--- src/rtl/spike_select_network_if.sv ---
// Output handshake bundle of the spike-selection network.
// Master drives {data, id} words; slave returns ready.
interface spike_select_network_if #(
   parameter int TEN_DATA_WIDTH  = 2,
   parameter int NEURON_ID_WIDTH = 7
);
   logic                                      out_valid;
   logic                                      out_ready;
   logic [TEN_DATA_WIDTH+NEURON_ID_WIDTH-1:0] spike_out;

   modport master (
      output out_valid,
      output spike_out,
      input  out_ready
   );

   modport slave (
      input  out_valid,
      input  spike_out,
      output out_ready
   );
endinterface

--- src/rtl/spike_select_network.sv ---
// Spike-selection network: snapshots spikes, then streams {data, id}
// words with ids from a masked LFSR or a sequential sweep.
module spike_select_network #(
   parameter int                         TEN_DATA_WIDTH  = 2,
   parameter int                         NUM_NEURON      = 128,
   parameter int                         NEURON_ID_WIDTH = 7,
   parameter logic [NEURON_ID_WIDTH-1:0] LFSR_TAPS       = 7'b110_0000,
   parameter logic [NEURON_ID_WIDTH-1:0] LFSR_SEED       = 7'b100_1011
) (
   input  logic                               clk,
   input  logic                               reset_l,
   input  logic                               top_en_network,
   input  logic                               en_network,
   input  logic [TEN_DATA_WIDTH*NUM_NEURON-1:0] spike_in,
   input  logic [3:0]                         bits_in_active_neuron,
   input  logic                               mode,
   input  logic [NEURON_ID_WIDTH:0]           num_picks,
   spike_select_network_if.master             out_if,
   output logic                               busy,
   output logic                               networkDone
);
   localparam int W   = NEURON_ID_WIDTH;
   localparam int DW  = TEN_DATA_WIDTH;
   localparam int SW  = DW * NUM_NEURON;
   localparam int SIW = (SW > 1) ? $clog2(SW) : 1;
   localparam logic [W-1:0] SEED = (LFSR_SEED == '0) ? W'(1) : LFSR_SEED;
   localparam logic [3:0]   MAXB = 4'(W);
   localparam logic [W:0]   ONE  = (W+1)'(1);

   typedef enum logic [1:0] {S_IDLE, S_EMIT, S_DONE} state_t;

   state_t            r_state;
   logic [W-1:0]      r_lfsr;
   logic [W-1:0]      r_seq;
   logic [SW-1:0]     r_snap;
   logic              r_mode;
   logic [3:0]        r_bits;
   logic [W:0]        r_cnt;
   logic              r_valid;
   logic [DW+W-1:0]   r_word;
   logic              r_busy;
   logic              r_done;

   logic              w_idle;
   logic [3:0]        w_bits_clamp;
   logic [3:0]        w_bits;
   logic              w_mode;
   logic [W-1:0]      w_mask;
   logic [W-1:0]      w_lfsr_nx;
   logic [W-1:0]      w_seq_nx;
   logic [W-1:0]      w_id;
   logic [SW-1:0]     w_src;
   logic [SIW-1:0]    w_base;
   logic [DW-1:0]     w_data;
   logic              w_accept;

   always_comb begin
      w_bits_clamp = bits_in_active_neuron;
      if (bits_in_active_neuron == 4'd0)
         w_bits_clamp = 4'd1;
      else if (bits_in_active_neuron > MAXB)
         w_bits_clamp = MAXB;
   end

   // At the start edge the id is built from the live inputs being latched
   assign w_idle    = (r_state == S_IDLE);
   assign w_bits    = w_idle ? w_bits_clamp : r_bits;
   assign w_mode    = w_idle ? mode : r_mode;
   assign w_mask    = W'((32'd1 << w_bits) - 32'd1);
   assign w_lfsr_nx = {r_lfsr[W-2:0], ^(r_lfsr & LFSR_TAPS)};
   assign w_seq_nx  = w_idle ? '0 : ((r_seq + 1'b1) & w_mask);
   assign w_id      = w_mode ? w_seq_nx : (w_lfsr_nx & w_mask);
   assign w_src     = w_idle ? spike_in : r_snap;
   assign w_base    = SIW'(32'(w_id) * DW);
   assign w_data    = (32'(w_id) < NUM_NEURON) ? w_src[w_base +: DW] : '0;
   assign w_accept  = r_valid & out_if.out_ready;

   always_ff @(posedge clk or negedge reset_l) begin
      if (!reset_l) begin
         r_state <= S_IDLE;
         r_lfsr  <= SEED;
         r_seq   <= '0;
         r_snap  <= '0;
         r_mode  <= 1'b0;
         r_bits  <= 4'd1;
         r_cnt   <= '0;
         r_valid <= 1'b0;
         r_word  <= '0;
         r_busy  <= 1'b0;
         r_done  <= 1'b0;
      end else if (top_en_network) begin
         unique case (r_state)
            S_IDLE: begin
               if (en_network) begin
                  r_snap <= spike_in;
                  r_mode <= mode;
                  r_bits <= w_bits_clamp;
                  r_cnt  <= num_picks;
                  r_busy <= 1'b1;
                  if (num_picks == '0) begin
                     r_state <= S_DONE;
                  end else begin
                     r_state <= S_EMIT;
                     r_valid <= 1'b1;
                     r_word  <= {w_data, w_id};
                     r_seq   <= w_seq_nx;
                     if (!mode) r_lfsr <= w_lfsr_nx;
                  end
               end
            end
            S_EMIT: begin
               if (w_accept) begin
                  if (r_cnt == ONE) begin
                     r_valid <= 1'b0;
                     r_done  <= 1'b1;
                     r_state <= S_DONE;
                  end else begin
                     r_cnt  <= r_cnt - 1'b1;
                     r_word <= {w_data, w_id};
                     r_seq  <= w_seq_nx;
                     if (!r_mode) r_lfsr <= w_lfsr_nx;
                  end
               end
            end
            S_DONE: begin
               // An empty pass enters here without the pulse, so raise it first
               if (r_done) begin
                  r_done  <= 1'b0;
                  r_busy  <= 1'b0;
                  r_state <= S_IDLE;
               end else begin
                  r_done <= 1'b1;
               end
            end
            default: r_state <= S_IDLE;
         endcase
      end
   end

   assign out_if.out_valid = r_valid;
   assign out_if.spike_out = r_word;
   assign busy             = r_busy;
   assign networkDone      = r_done;
endmodule

--- src/flat_wrapper.sv ---
// flat-port wrapper written by rule: the top's interface ports become plain ports
module spike_select_network_flat 
#(
   parameter int                         TEN_DATA_WIDTH  = 2,
   parameter int                         NUM_NEURON      = 128,
   parameter int                         NEURON_ID_WIDTH = 7,
   parameter logic [NEURON_ID_WIDTH-1:0] LFSR_TAPS       = 7'b110_0000,
   parameter logic [NEURON_ID_WIDTH-1:0] LFSR_SEED       = 7'b100_1011
)
  (clk, reset_l, top_en_network, en_network, spike_in, bits_in_active_neuron, mode, num_picks, busy, networkDone, out_if_out_valid, out_if_spike_out, out_if_out_ready);
  spike_select_network_if #(.TEN_DATA_WIDTH(TEN_DATA_WIDTH), .NEURON_ID_WIDTH(NEURON_ID_WIDTH)) out_if_i ();
  input  logic clk;
  input  logic reset_l;
  input  logic top_en_network;
  input  logic en_network;
  input  logic [TEN_DATA_WIDTH*NUM_NEURON-1:0] spike_in;
  input  logic [3:0] bits_in_active_neuron;
  input  logic mode;
  input  logic [NEURON_ID_WIDTH:0] num_picks;
  output logic busy;
  output logic networkDone;
  output wire logic [$bits(out_if_i.out_valid)-1:0] out_if_out_valid;
  output wire logic [$bits(out_if_i.spike_out)-1:0] out_if_spike_out;
  input wire logic [$bits(out_if_i.out_ready)-1:0] out_if_out_ready;
  assign out_if_out_valid = out_if_i.out_valid;
  assign out_if_spike_out = out_if_i.spike_out;
  assign out_if_i.out_ready = out_if_out_ready;
  spike_select_network #(.TEN_DATA_WIDTH(TEN_DATA_WIDTH), .NUM_NEURON(NUM_NEURON), .NEURON_ID_WIDTH(NEURON_ID_WIDTH), .LFSR_TAPS(LFSR_TAPS), .LFSR_SEED(LFSR_SEED)) u_core (.clk(clk), .reset_l(reset_l), .top_en_network(top_en_network), .en_network(en_network), .spike_in(spike_in), .bits_in_active_neuron(bits_in_active_neuron), .mode(mode), .num_picks(num_picks), .out_if(out_if_i), .busy(busy), .networkDone(networkDone));
endmodule
--- config.mk ---
export PLATFORM = ihp-sg13g2
export DESIGN_NAME = spike_select_network_flat
export DESIGN_NICKNAME = d
export VERILOG_FILES = /design/src/rtl/spike_select_network_if.sv /design/src/rtl/spike_select_network.sv /design/src/flat_wrapper.sv
export SDC_FILE = /design/constraint.sdc
export NUM_CORES = 1
export LEC_CHECK = 0
export BUFFER_PORTS_ARGS = -buffer_cell sg13g2_buf_4
export CORE_AREA = 22 22 245 248
export DETAILED_ROUTE_END_ITERATION = 6
export DIE_AREA = 0 0 267 270
export PLACE_DENSITY_LB_ADDON = 0.2
export SLEW_MARGIN = 20
export SYNTH_ARGS = -nofsm -noshare
export SYNTH_HDL_FRONTEND = slang
export SYNTH_SLANG_ARGS = --single-unit
--- constraint.sdc ---
create_clock -name clk -period 4.5 [get_ports clk]
set_input_delay 0.675 -clock clk [delete_from_list [all_inputs] [get_ports clk]]
set_output_delay 0.675 -clock clk [all_outputs]
set_load 0.01 [all_outputs]
# == Word level (Yosys, flattened, before mapping) ==
# Cells that the tools add are included.
# word_totals
regBits,297
input_bits,274
out_inout_bits,12
elab_cells,92
# classes
add_sub_neg,3
magnitude_cmp,1
eq_ne,11
shifts,2
muxes,46
n_bitwise,3
n_reduce_logical,15
# ops
cell,n
256-bit two-way mux,1
256-bit by 9-bit variable part select with 2-bit output,1
7-bit two-way mux,12
9-bit two-way mux,4
7-bit case mux with 2 select lines,2
8-bit two-way mux,3
9-bit case mux with 2 select lines,1
8-bit case mux with 2 select lines,1
7-bit AND,2
4-bit two-way mux,3
6-bit AND reduction,2
1-bit two-way mux,10
2-bit two-way mux,5
"2-bit inequality test, second input constant",5
5-bit AND reduction,2
"8-bit by 1-bit == test with 1-bit output, second input constant",1
8-bit logical NOT,1
4-bit AND reduction,2
8-bit AND reduction,1
"8-bit by 1-bit subtractor with 8-bit output, second input constant",1
"7-bit by 1-bit adder with 7-bit output, second input constant",1
7-bit XOR reduction,1
"1-bit by 4-bit left shift with 7-bit output, first input constant",1
"7-bit by 1-bit subtractor with 7-bit output, second input constant",1
other kinds (11),17

# == Longest topological paths before layout ==
# Gate-level depths: netlist of the first run.
# depth
ltp_word,13
depth_mapped,17
depth_no_buf,10

# == Worst setup path after synthesis of the first run ==
# Ideal clock, no wire load.
# synth_timing
kind,input to register
from,input bits_in_active_neuron[3]
to,register u_core.r_word[8] (netlist: u_core.out_if.spike_out[8])
setup_ps,132
arrival_time_ps,2108
t_required_ps,4368
slack_ps,2260
path_stages,13
n_path_buf,4
path_cell_list,buf_4 -> or4_1 -> a221oi_1 -> buf_8 -> or2_1 -> buf_8 -> buf_16 -> mux4_1 -> mux2_1 -> nand3_1 -> nand4_1 -> a22oi_1 -> nand4_1
# synth_between
elab_chain_cells,13
elab_cells_between_ends,17
classes_between,add/sub: 1; order compare: 1; shift: 2; mux: 10; bitwise: 2; reduce/logical: 1
# synth_lines
element,line_no,rtl
from (decl),flat_wrapper.sv:17,input logic [3:0] bits_in_active_neuron;
4-bit by 3-bit > comparator with 1-bit output,spike_select_network.sv:61,else if (bits_in_active_neuron > MAXB)
4-bit two-way mux,spike_select_network.sv:61,
4-bit two-way mux *,spike_select_network.sv:59,if (bits_in_active_neuron == 4'd0)
4-bit two-way mux *,spike_select_network.sv:67,assign w_bits = w_idle ? w_bits_clamp : r_bits;
1-bit by 4-bit left shift with 7-bit output *,spike_select_network.sv:69,assign w_mask = W'((32'd1 << w_bits) - 32'd1);
7-bit by 1-bit subtractor with 7-bit output *,spike_select_network.sv:69,
7-bit AND,spike_select_network.sv:71,assign w_seq_nx = w_idle ? '0 : ((r_seq + 1'b1) & w_mask);
7-bit two-way mux,spike_select_network.sv:71,
7-bit two-way mux *,spike_select_network.sv:72,assign w_id = w_mode ? w_seq_nx : (w_lfsr_nx & w_mask);
256-bit by 9-bit variable part select with 2-bit output *,spike_select_network.sv:75,assign w_data = (32'(w_id) < NUM_NEURON) ? w_src[w_base +: DW] : '0;
"9-bit two-way mux, on equally long branches","spike_select_network.sv:113, spike_select_network.sv:100",
"9-bit two-way mux, on equally long branches","spike_select_network.sv:112, spike_select_network.sv:94",
9-bit case mux with 2 select lines *,spike_select_network.sv:92,unique case (r_state)
to (signal assigned),spike_select_network.sv:105,"r_word <= {w_data, w_id};"
to (signal assigned),spike_select_network.sv:119,"r_word <= {w_data, w_id};"
to (decl),spike_select_network.sv:40,logic [DW+W-1:0] r_word;
# Every way passes the cells marked *; elsewhere a longest branch is shown, timed or not. The select of a mux whose other input is x is not followed.
# A chain may end at the register's enable or synchronous reset.

# == Worst setup path after layout of the first run ==
# layout_timing
from,register u_core.r_state[0]
to,register u_core.r_word[8] (netlist: u_core.out_if.spike_out[8])
# layout_between
elab_chain_cells,11
elab_cells_between_ends,23
classes_between,add/sub: 1; eq/ne: 5; shift: 2; mux: 10; bitwise: 2; reduce/logical: 3
# layout_lines
element,line_no,rtl
from (decl),spike_select_network.sv:32,state_t r_state;
from (signal assigned),spike_select_network.sv:80,r_state <= S_IDLE;
from (signal assigned),spike_select_network.sv:101,r_state <= S_DONE;
from (signal assigned),spike_select_network.sv:103,r_state <= S_EMIT;
2-bit logical NOT,"spike_select_network.sv:66, spike_select_network.sv:92",
4-bit two-way mux,spike_select_network.sv:67,
1-bit by 4-bit left shift with 7-bit output,spike_select_network.sv:69,
7-bit by 1-bit subtractor with 7-bit output,spike_select_network.sv:69,
7-bit AND,spike_select_network.sv:71,
7-bit two-way mux,spike_select_network.sv:71,
7-bit two-way mux,spike_select_network.sv:72,
256-bit by 9-bit variable part select with 2-bit output,spike_select_network.sv:75,
"9-bit two-way mux, on equally long branches","spike_select_network.sv:113, spike_select_network.sv:100",
"9-bit two-way mux, on equally long branches","spike_select_network.sv:112, spike_select_network.sv:94",
9-bit case mux with 2 select lines,spike_select_network.sv:92,
# Parallel ways exist; a longest one is shown, timed or not. The select of a mux whose other input is x is not followed.

==> reports/metrics.yaml, run 1 <==
outcome:
  status: "completed"
global_routing:
  grt_pass1_wl_mm: 104
  grt.total_usage_pct: 12.5
  grt_max_degree: 9
  grt.overflow.total: 0
  antenna_found_initial: 0
  grt_pass1_vias: 13388
finish:
  final_util_pct: 72.5
  drive_gt1_share_pct: 20.4
  n_antenna_cell: 0
  nFillCells: 1965
  final_common_cell: "mux2_1"
  multiInputGateArea_sq_um: 14000
  final_cell_mix: "mux2_1, dfrbpq_1, buf_4, buf_1, mux4_1"
  regArea_sq_um: 14500
  area_growth_pct: 18.3
  nNetsFinal: 1973
placement:
  portBuffers: 285
  gp_congestion: 0.591
  dpl.hpwl_mm: 56.1
clocking:
  clk_pin_slew_ns: 0.03
  cts_setup_buffers: 0
  cts_hold_buf: 0
  htree_levels: 3
  ctsRootBufferMaster: "buf_8"
  clk_path_buf_depth: 3
  clkSinkCount: 296
  cts_tree: "done"
  cts_resized: 0
  cts_buffers: 46
  clock_latency_ns: 0.31
worst_hold_path:
  hold_path.class: "reg2reg"
synth:
  synth_top_area_cell: "dfrbpq_1"
  ys_top_cells_by_area: "dfrbpq_1, mux2_1, mux4_1"
  ys_seq_area_share_pct: 47.6
  netlist.area_leader.share_pct: 47.6
  yosys_register_bits: 296
  syn_inst: 1327
  synth.avg_cell_area_sq_um: 23.0
  synth_nets: 1601
  yosys_warnings: 1
  syn_area_sq_um: 30500
  synth_flop_cell: "dfrbpq_1"
  synthDistinctLibCells: 35
detailed_routing:
  wl_per_cell_um: 41.1
  drt_first_pass_iters: 6
  vias: 12394
  drt.antenna.violating_nets: 0
  vias_per_cell: 7.29
  drc: 0
  routed_wl_mm: 69.9
  dr.first_iter.drc_count: 877
pwr:
  ir_worst_vdd_uv: 4240
  p_per_area_nw_per_um2: 371
  power.total_mw: 13.4
  leakage_nw: 1180
timing:
  drv_fanout: 0
  min_period_ns: 3.16
  maxSlewHeadroom_pct: 64.0
  hold_violations: 0
  rsz0062_at_grt: "false"
  tns_ns: 0
  setup_violations: 0
  skew_ns: 0.00880
  fin_crit_sh_pct: 70.2
  slew_violations: 0
  tightestPinTransition_ns: 0.903
  fmax_mhz: 316
floorplanning:
  die_w_um: 267
  core_area_sq_um: 49700
  die_y_um: 270
  die_area_sq_um: 72100
  rows: 59
  pin_count: 286
  start_util_pct: 61.3
  taps: 0
critical_path:
  cp-end-kind: "register"
  crit_fanout: 8
  worst_ep_required_time_ns: 4.67
  ff2ff_setup_slack_ns: 1.34
  worst_ep_arrival_time_ns: 3.34
  crit_path_start_kind: "register"
  critPathKind: "reg2reg"
flow_run:
  max-cap-violations: 0
## final timing paths
check | startpoint | endpoint | cells past startpoint
max | u_core.r_state[0]$_DFFE_PN0P_ | u_core.out_if.spike_out[8]$_DFFE_PN0P_ | 12
min in group asynchronous | reset_l | u_core.r_snap[21]$_DFFE_PN0P_ | 1
min | u_core.out_if.spike_out[0]$_DFFE_PN0P_ | u_core.out_if.spike_out[0]$_DFFE_PN0P_ | 2
max reg2reg | u_core.r_state[0]$_DFFE_PN0P_ | u_core.out_if.spike_out[8]$_DFFE_PN0P_ | 12
max in group asynchronous | reset_l | u_core.r_snap[109]$_DFFE_PN0P_ | 6
min reg2reg | u_core.out_if.spike_out[0]$_DFFE_PN0P_ | u_core.out_if.spike_out[0]$_DFFE_PN0P_ | 2
## where the power goes
part	internal [mW]	switching, mW	total (mW)
combinational	2.89	2.54	5.43
clock	1.43	0.781	2.21
sequential	5.26	0.470	5.73
## stage by stage
stage / hold slack [ns] / instances / instance area, sq um / setup WS (ns)
after global routing: 0.311 / 1700 / 36000 / 1.17
final: 0.289 / 1700 / 36000 / 1.34
after floorplan: 0.270 / 1327 / 30500 / 2.26
after global placement: 0.277 / 1651 / 34000 / 1.40
after CTS: 0.290 / 1700 / 36000 / 1.36
after detailed placement: 0.282 / 1651 / 34000 / 1.28
## cell type report
type / count / area share (%)
clock buffer: 49 / 5.63
inverter: 17 / 0.257
sequential: 296 / 40.3
timing repair buffer: 461 / 15.1
multi-input combinational: 877 / 38.8
## synthesized netlist by cell type, types with 6 or more instances
master / instances
and4_1: 6
mux4_1: 107
dfrbpq_1: 296
nand3_1: 30
nand4_1: 27
nand2_1: 91
a22oi_1: 20
nor2b_1: 12
or3_1: 8
inv_1: 17
nor3_1: 43
buf_1: 19
mux2_1: 306
buf_4: 26
a21oi_1: 38
buf_8: 22
and2_1: 8
buf_2: 64
nor4_1: 16
nand2b_1: 15
buf_16: 6
o21ai_1: 68
nor2_1: 37
a221oi_1: 12
## cell families (layout without fill, tap and decap cells)
| group | count (synthesis) | in the layout | share of synthesized area, % |
|---|---|---|---|
| buffers and inverters | 154 | 527 | 6.50 |
| multiplexers | 413 | 413 | 31.6 |
| AND/OR/NAND/NOR | 316 | 316 | 9.38 |
| AO/OA/AOI/OAI | 144 | 144 | 4.70 |
| flip-flops | 296 | 296 | 47.6 |
| XOR/XNOR | 4 | 4 | 0.191 |
## flip-flops by register name, summed over array words and instances (netlist names)
register                 cells
u_core.out_if.spike_out      9
u_core.out_if.out_valid      1
u_core.r_state               2
u_core.busy                  1
u_core.networkDone           1
u_core.r_lfsr                7
u_core.r_snap              256
u_core.r_cnt                 8
u_core.r_mode                1
u_core.r_bits                3
u_core.r_seq                 7
## routing by layer
layer	global-route usage [%]	wire length [um]	vias up
Metal5	0	59	-
Metal4	0.416	2640	10
Metal3	20.6	32100	356
Metal2	30.2	35200	5983
Metal1	-	-	6045
## critical path: stages, from the launching register on
cell	delay (ns)
dfrbpq_1	0.20
buf_1	0.16
o21ai_1	0.28
o21ai_1	0.25
o21ai_1	0.76
buf_1	0.33
buf_1	0.21
nor2_2	0.14
a221oi_1	0.19
a22oi_1	0.11
or4_1	0.20
nand3_1	0.09
nand4_1	0.10
No activity file was read; power rests on OpenSTA's default activity.
==> run 2: changes to the inputs <==
CORE_AREA = 22 22 266 269   (was 22 22 245 248)
DIE_AREA = 0 0 288 291   (was 0 0 267 270)
clock period = 2.55 ns   (was 4.5 ns; I/O delays follow)
==> reports/metrics.yaml, run 2 (synthesized netlist as in run 1, its figures left out) <==
detailed_routing:
  wl_per_cell_um: 41.3  # +0.39%
  vias: 12284  # -0.89%
  dr_wl_metal4_mm: 1.88  # -29%
  drt_first_pass_iters: 4  # -2
  top_layer: "Metal4"
  routed_wl_mm: 71.8  # +2.7%
  wl_metal3_mm: 33.7  # +5.0%
  dr.first_iter.drc_count: 666  # -24%
  metal2Wirelength_mm: 36.3  # +3.1%
  drt.antenna.violating_nets: 0  # unchanged
  drc: 0  # unchanged
  vias_per_cell: 7.06  # -3.1%
floorplanning:
  core_area_sq_um: 59900  # +21%
  die_y_um: 291  # +7.8%
  die_area_sq_um: 83800  # +16%
  start_util_pct: 50.8  # -10 points
  taps: 0  # unchanged
  rows: 65  # +10%
  pin_count: 286  # unchanged
  die_w_um: 288  # +7.9%
finish:
  drive_gt1_share_pct: 22.3  # +1.9 points
  largest_reg_flops: 256  # unchanged
  final_area_sq_um: 36600  # +1.5%
  area_growth_pct: 20.0
  nNetsFinal: 2012  # +2.0%
  n_antenna_cell: 0  # unchanged
  final_common_cell: "mux2_1"
  final_cell_mix: "mux2_1, dfrbpq_1, buf_4, buf_1, mux4_1"
  largest-register: "u_core.r_snap"
pwr:
  power_frac_seq_pct: 42.0  # -0.9 points
  clockPowerShare_pct: 16.2  # -0.4 points
  p_int_mw: 17.3  # +80%
  swShare_pct: 28.2  # -0.10 points
  leakage_nw: 1770  # +50%
  switching_power_mw: 6.79  # +79%
  p_per_area_nw_per_um2: 659  # +77%
  ir_worst_vdd_uv: 18200  # +330%
  comb_power_share_pct: 41.8  # +1.2 points
  power.total_mw: 24.1  # +80%
clocking:
  ctsRootBufferMaster: "buf_8"
  cts_hold_buf: 0  # unchanged
  cts_buffers: 46  # unchanged
  htree_levels: 3  # unchanged
  cts_tree: "done"
  clock_latency_ns: 0.31  # about the same
  clk_path_buf_depth: 3  # unchanged
  clk_pin_slew_ns: 0.03  # about the same
  clkSinkCount: 296  # unchanged
worst_hold_path:
  min_path_cells: 3  # +1
  hold_path.class: "in2reg"
critical_path:
  cp-end-kind: "register"
  r2r_cells: 15  # +3
  crit_path_start_kind: "register"
  critPathKind: "reg2reg"
  worst_ep_required_time_ns: 2.73  # -1.94 ns
  crit_fanout: 8  # unchanged
  worst_ep_arrival_time_ns: 2.59  # -0.75 ns
flow_run:
  max-cap-violations: 0  # unchanged
timing:
  tns_ns: 0  # unchanged
  hold_violations: 0  # unchanged
  skew_ns: 0.0131  # +0.00434 ns
  hold_ws_ns: 0.249  # -0.0402 ns
  rsz0062_at_grt: "false"
  maxSlewHeadroom_pct: 81.1  # +17 points
  fmax_mhz: 414  # +31%
  setup_violations: 0  # unchanged
  drv_fanout: 0  # unchanged
  slew_violations: 0  # unchanged
  min_period_ns: 2.42  # -0.745 ns
  fin_crit_sh_pct: 94.7  # +24 points
  tightestPinTransition_ns: 0.475  # -0.429 ns
placement:
  dpl.hpwl_mm: 58.8  # +4.8%
  portBuffers: 285  # unchanged
  gp_congestion: 0.568  # -4.0%
  place_area_sq_um: 34500  # +1.6%
global_routing:
  grt_max_degree: 9  # unchanged
  grt_pass1_vias: 13389  # +0.0075%
  grt.overflow.total: 0  # unchanged
  antenna_found_initial: 0  # unchanged
  grt.total_usage_pct: 11.0  # -1.5 points
  grt_pass1_wl_mm: 105  # +1.1%
outcome:
  status: "completed"
[run 2: path summary, 6_finish.rpt]
check	end	start	slack (ns)
min in group asynchronous	u_core.r_snap[2]$_DFFE_PN0P_	reset_l	0.32
max in group asynchronous	u_core.out_if.spike_out[4]$_DFFE_PN0P_	reset_l	1.44
setup / recovery	u_core.out_if.spike_out[7]$_DFFE_PN0P_	u_core.r_state[0]$_DFFE_PN0P_	0.13
setup reg to reg	u_core.out_if.spike_out[7]$_DFFE_PN0P_	u_core.r_state[0]$_DFFE_PN0P_	0.13
hold / removal	u_core.r_cnt[0]$_DFFE_PN0P_	num_picks[0]	0.25
hold reg to reg	u_core.out_if.spike_out[2]$_DFFE_PN0P_	u_core.out_if.spike_out[2]$_DFFE_PN0P_	0.29
[run 2: cell type report]
| cell class | instances | area [sq um] |
|---|---|---|
| fill | 2871 | 23400 |
| sequential | 296 | 14500 |
| multi-input combinational | 877 | 14000 |
| timing repair buffer | 500 | 5970 |
| clock buffer | 49 | 2030 |
| inverter | 17 | 92.5 |
[run 2: power groups by stage]
| stage | combinational, mW | sequential (mW) | clock [mW] |
|---|---|---|---|
| after floorplan | 8.14 | 9.81 | 0 |
| after global placement | 9.83 | 10.1 | 0 |
| after detailed placement | 9.93 | 10.1 | 0 |
| after CTS | 9.99 | 10.1 | 3.92 |
| after global routing | 10.7 | 10.3 | 4.08 |
| final | 10.1 | 10.1 | 3.91 |
[run 2: metal layers]
metal,track usage (%),vias to the layer above
Metal2,26.1,5927
Metal5,0,-
Metal1,-,6135
Metal3,18.4,222
Metal4,0.356,0
[run 2: metrics by stage]
step	utilization (%)	instances	setup WS, ns
finish	61.0	1739	0.135
global route	61.0	1739	0.00211
CTS	61.0	1738	0.129
detailed placement	57.6	1689	0.153
global placement	57.6	1689	0.210
floorplan	-	1327	0.602
[run 2: timing repair]
| action | 4_1_cts | 5_1_grt |
|---|---|---|
| setup buffers | 0 | 1 |
| gates resized for setup | 0 | 1 |
| setup endpoints to repair | 0 | 2 |
[run 2: critical path, cell delays in order (launching register included)]
cell	delay, ns
dfrbpq_1	0.17
buf_1	0.13
buf_1	0.15
nor4_1	0.18
a21oi_2	0.09
a221oi_1	0.22
buf_8	0.16
buf_8	0.09
buf_8	0.08
buf_1	0.24
mux4_1	0.24
nor3_1	0.15
nor4_1	0.10
a21o_1	0.12
nand3_1	0.05
nand4_1	0.11
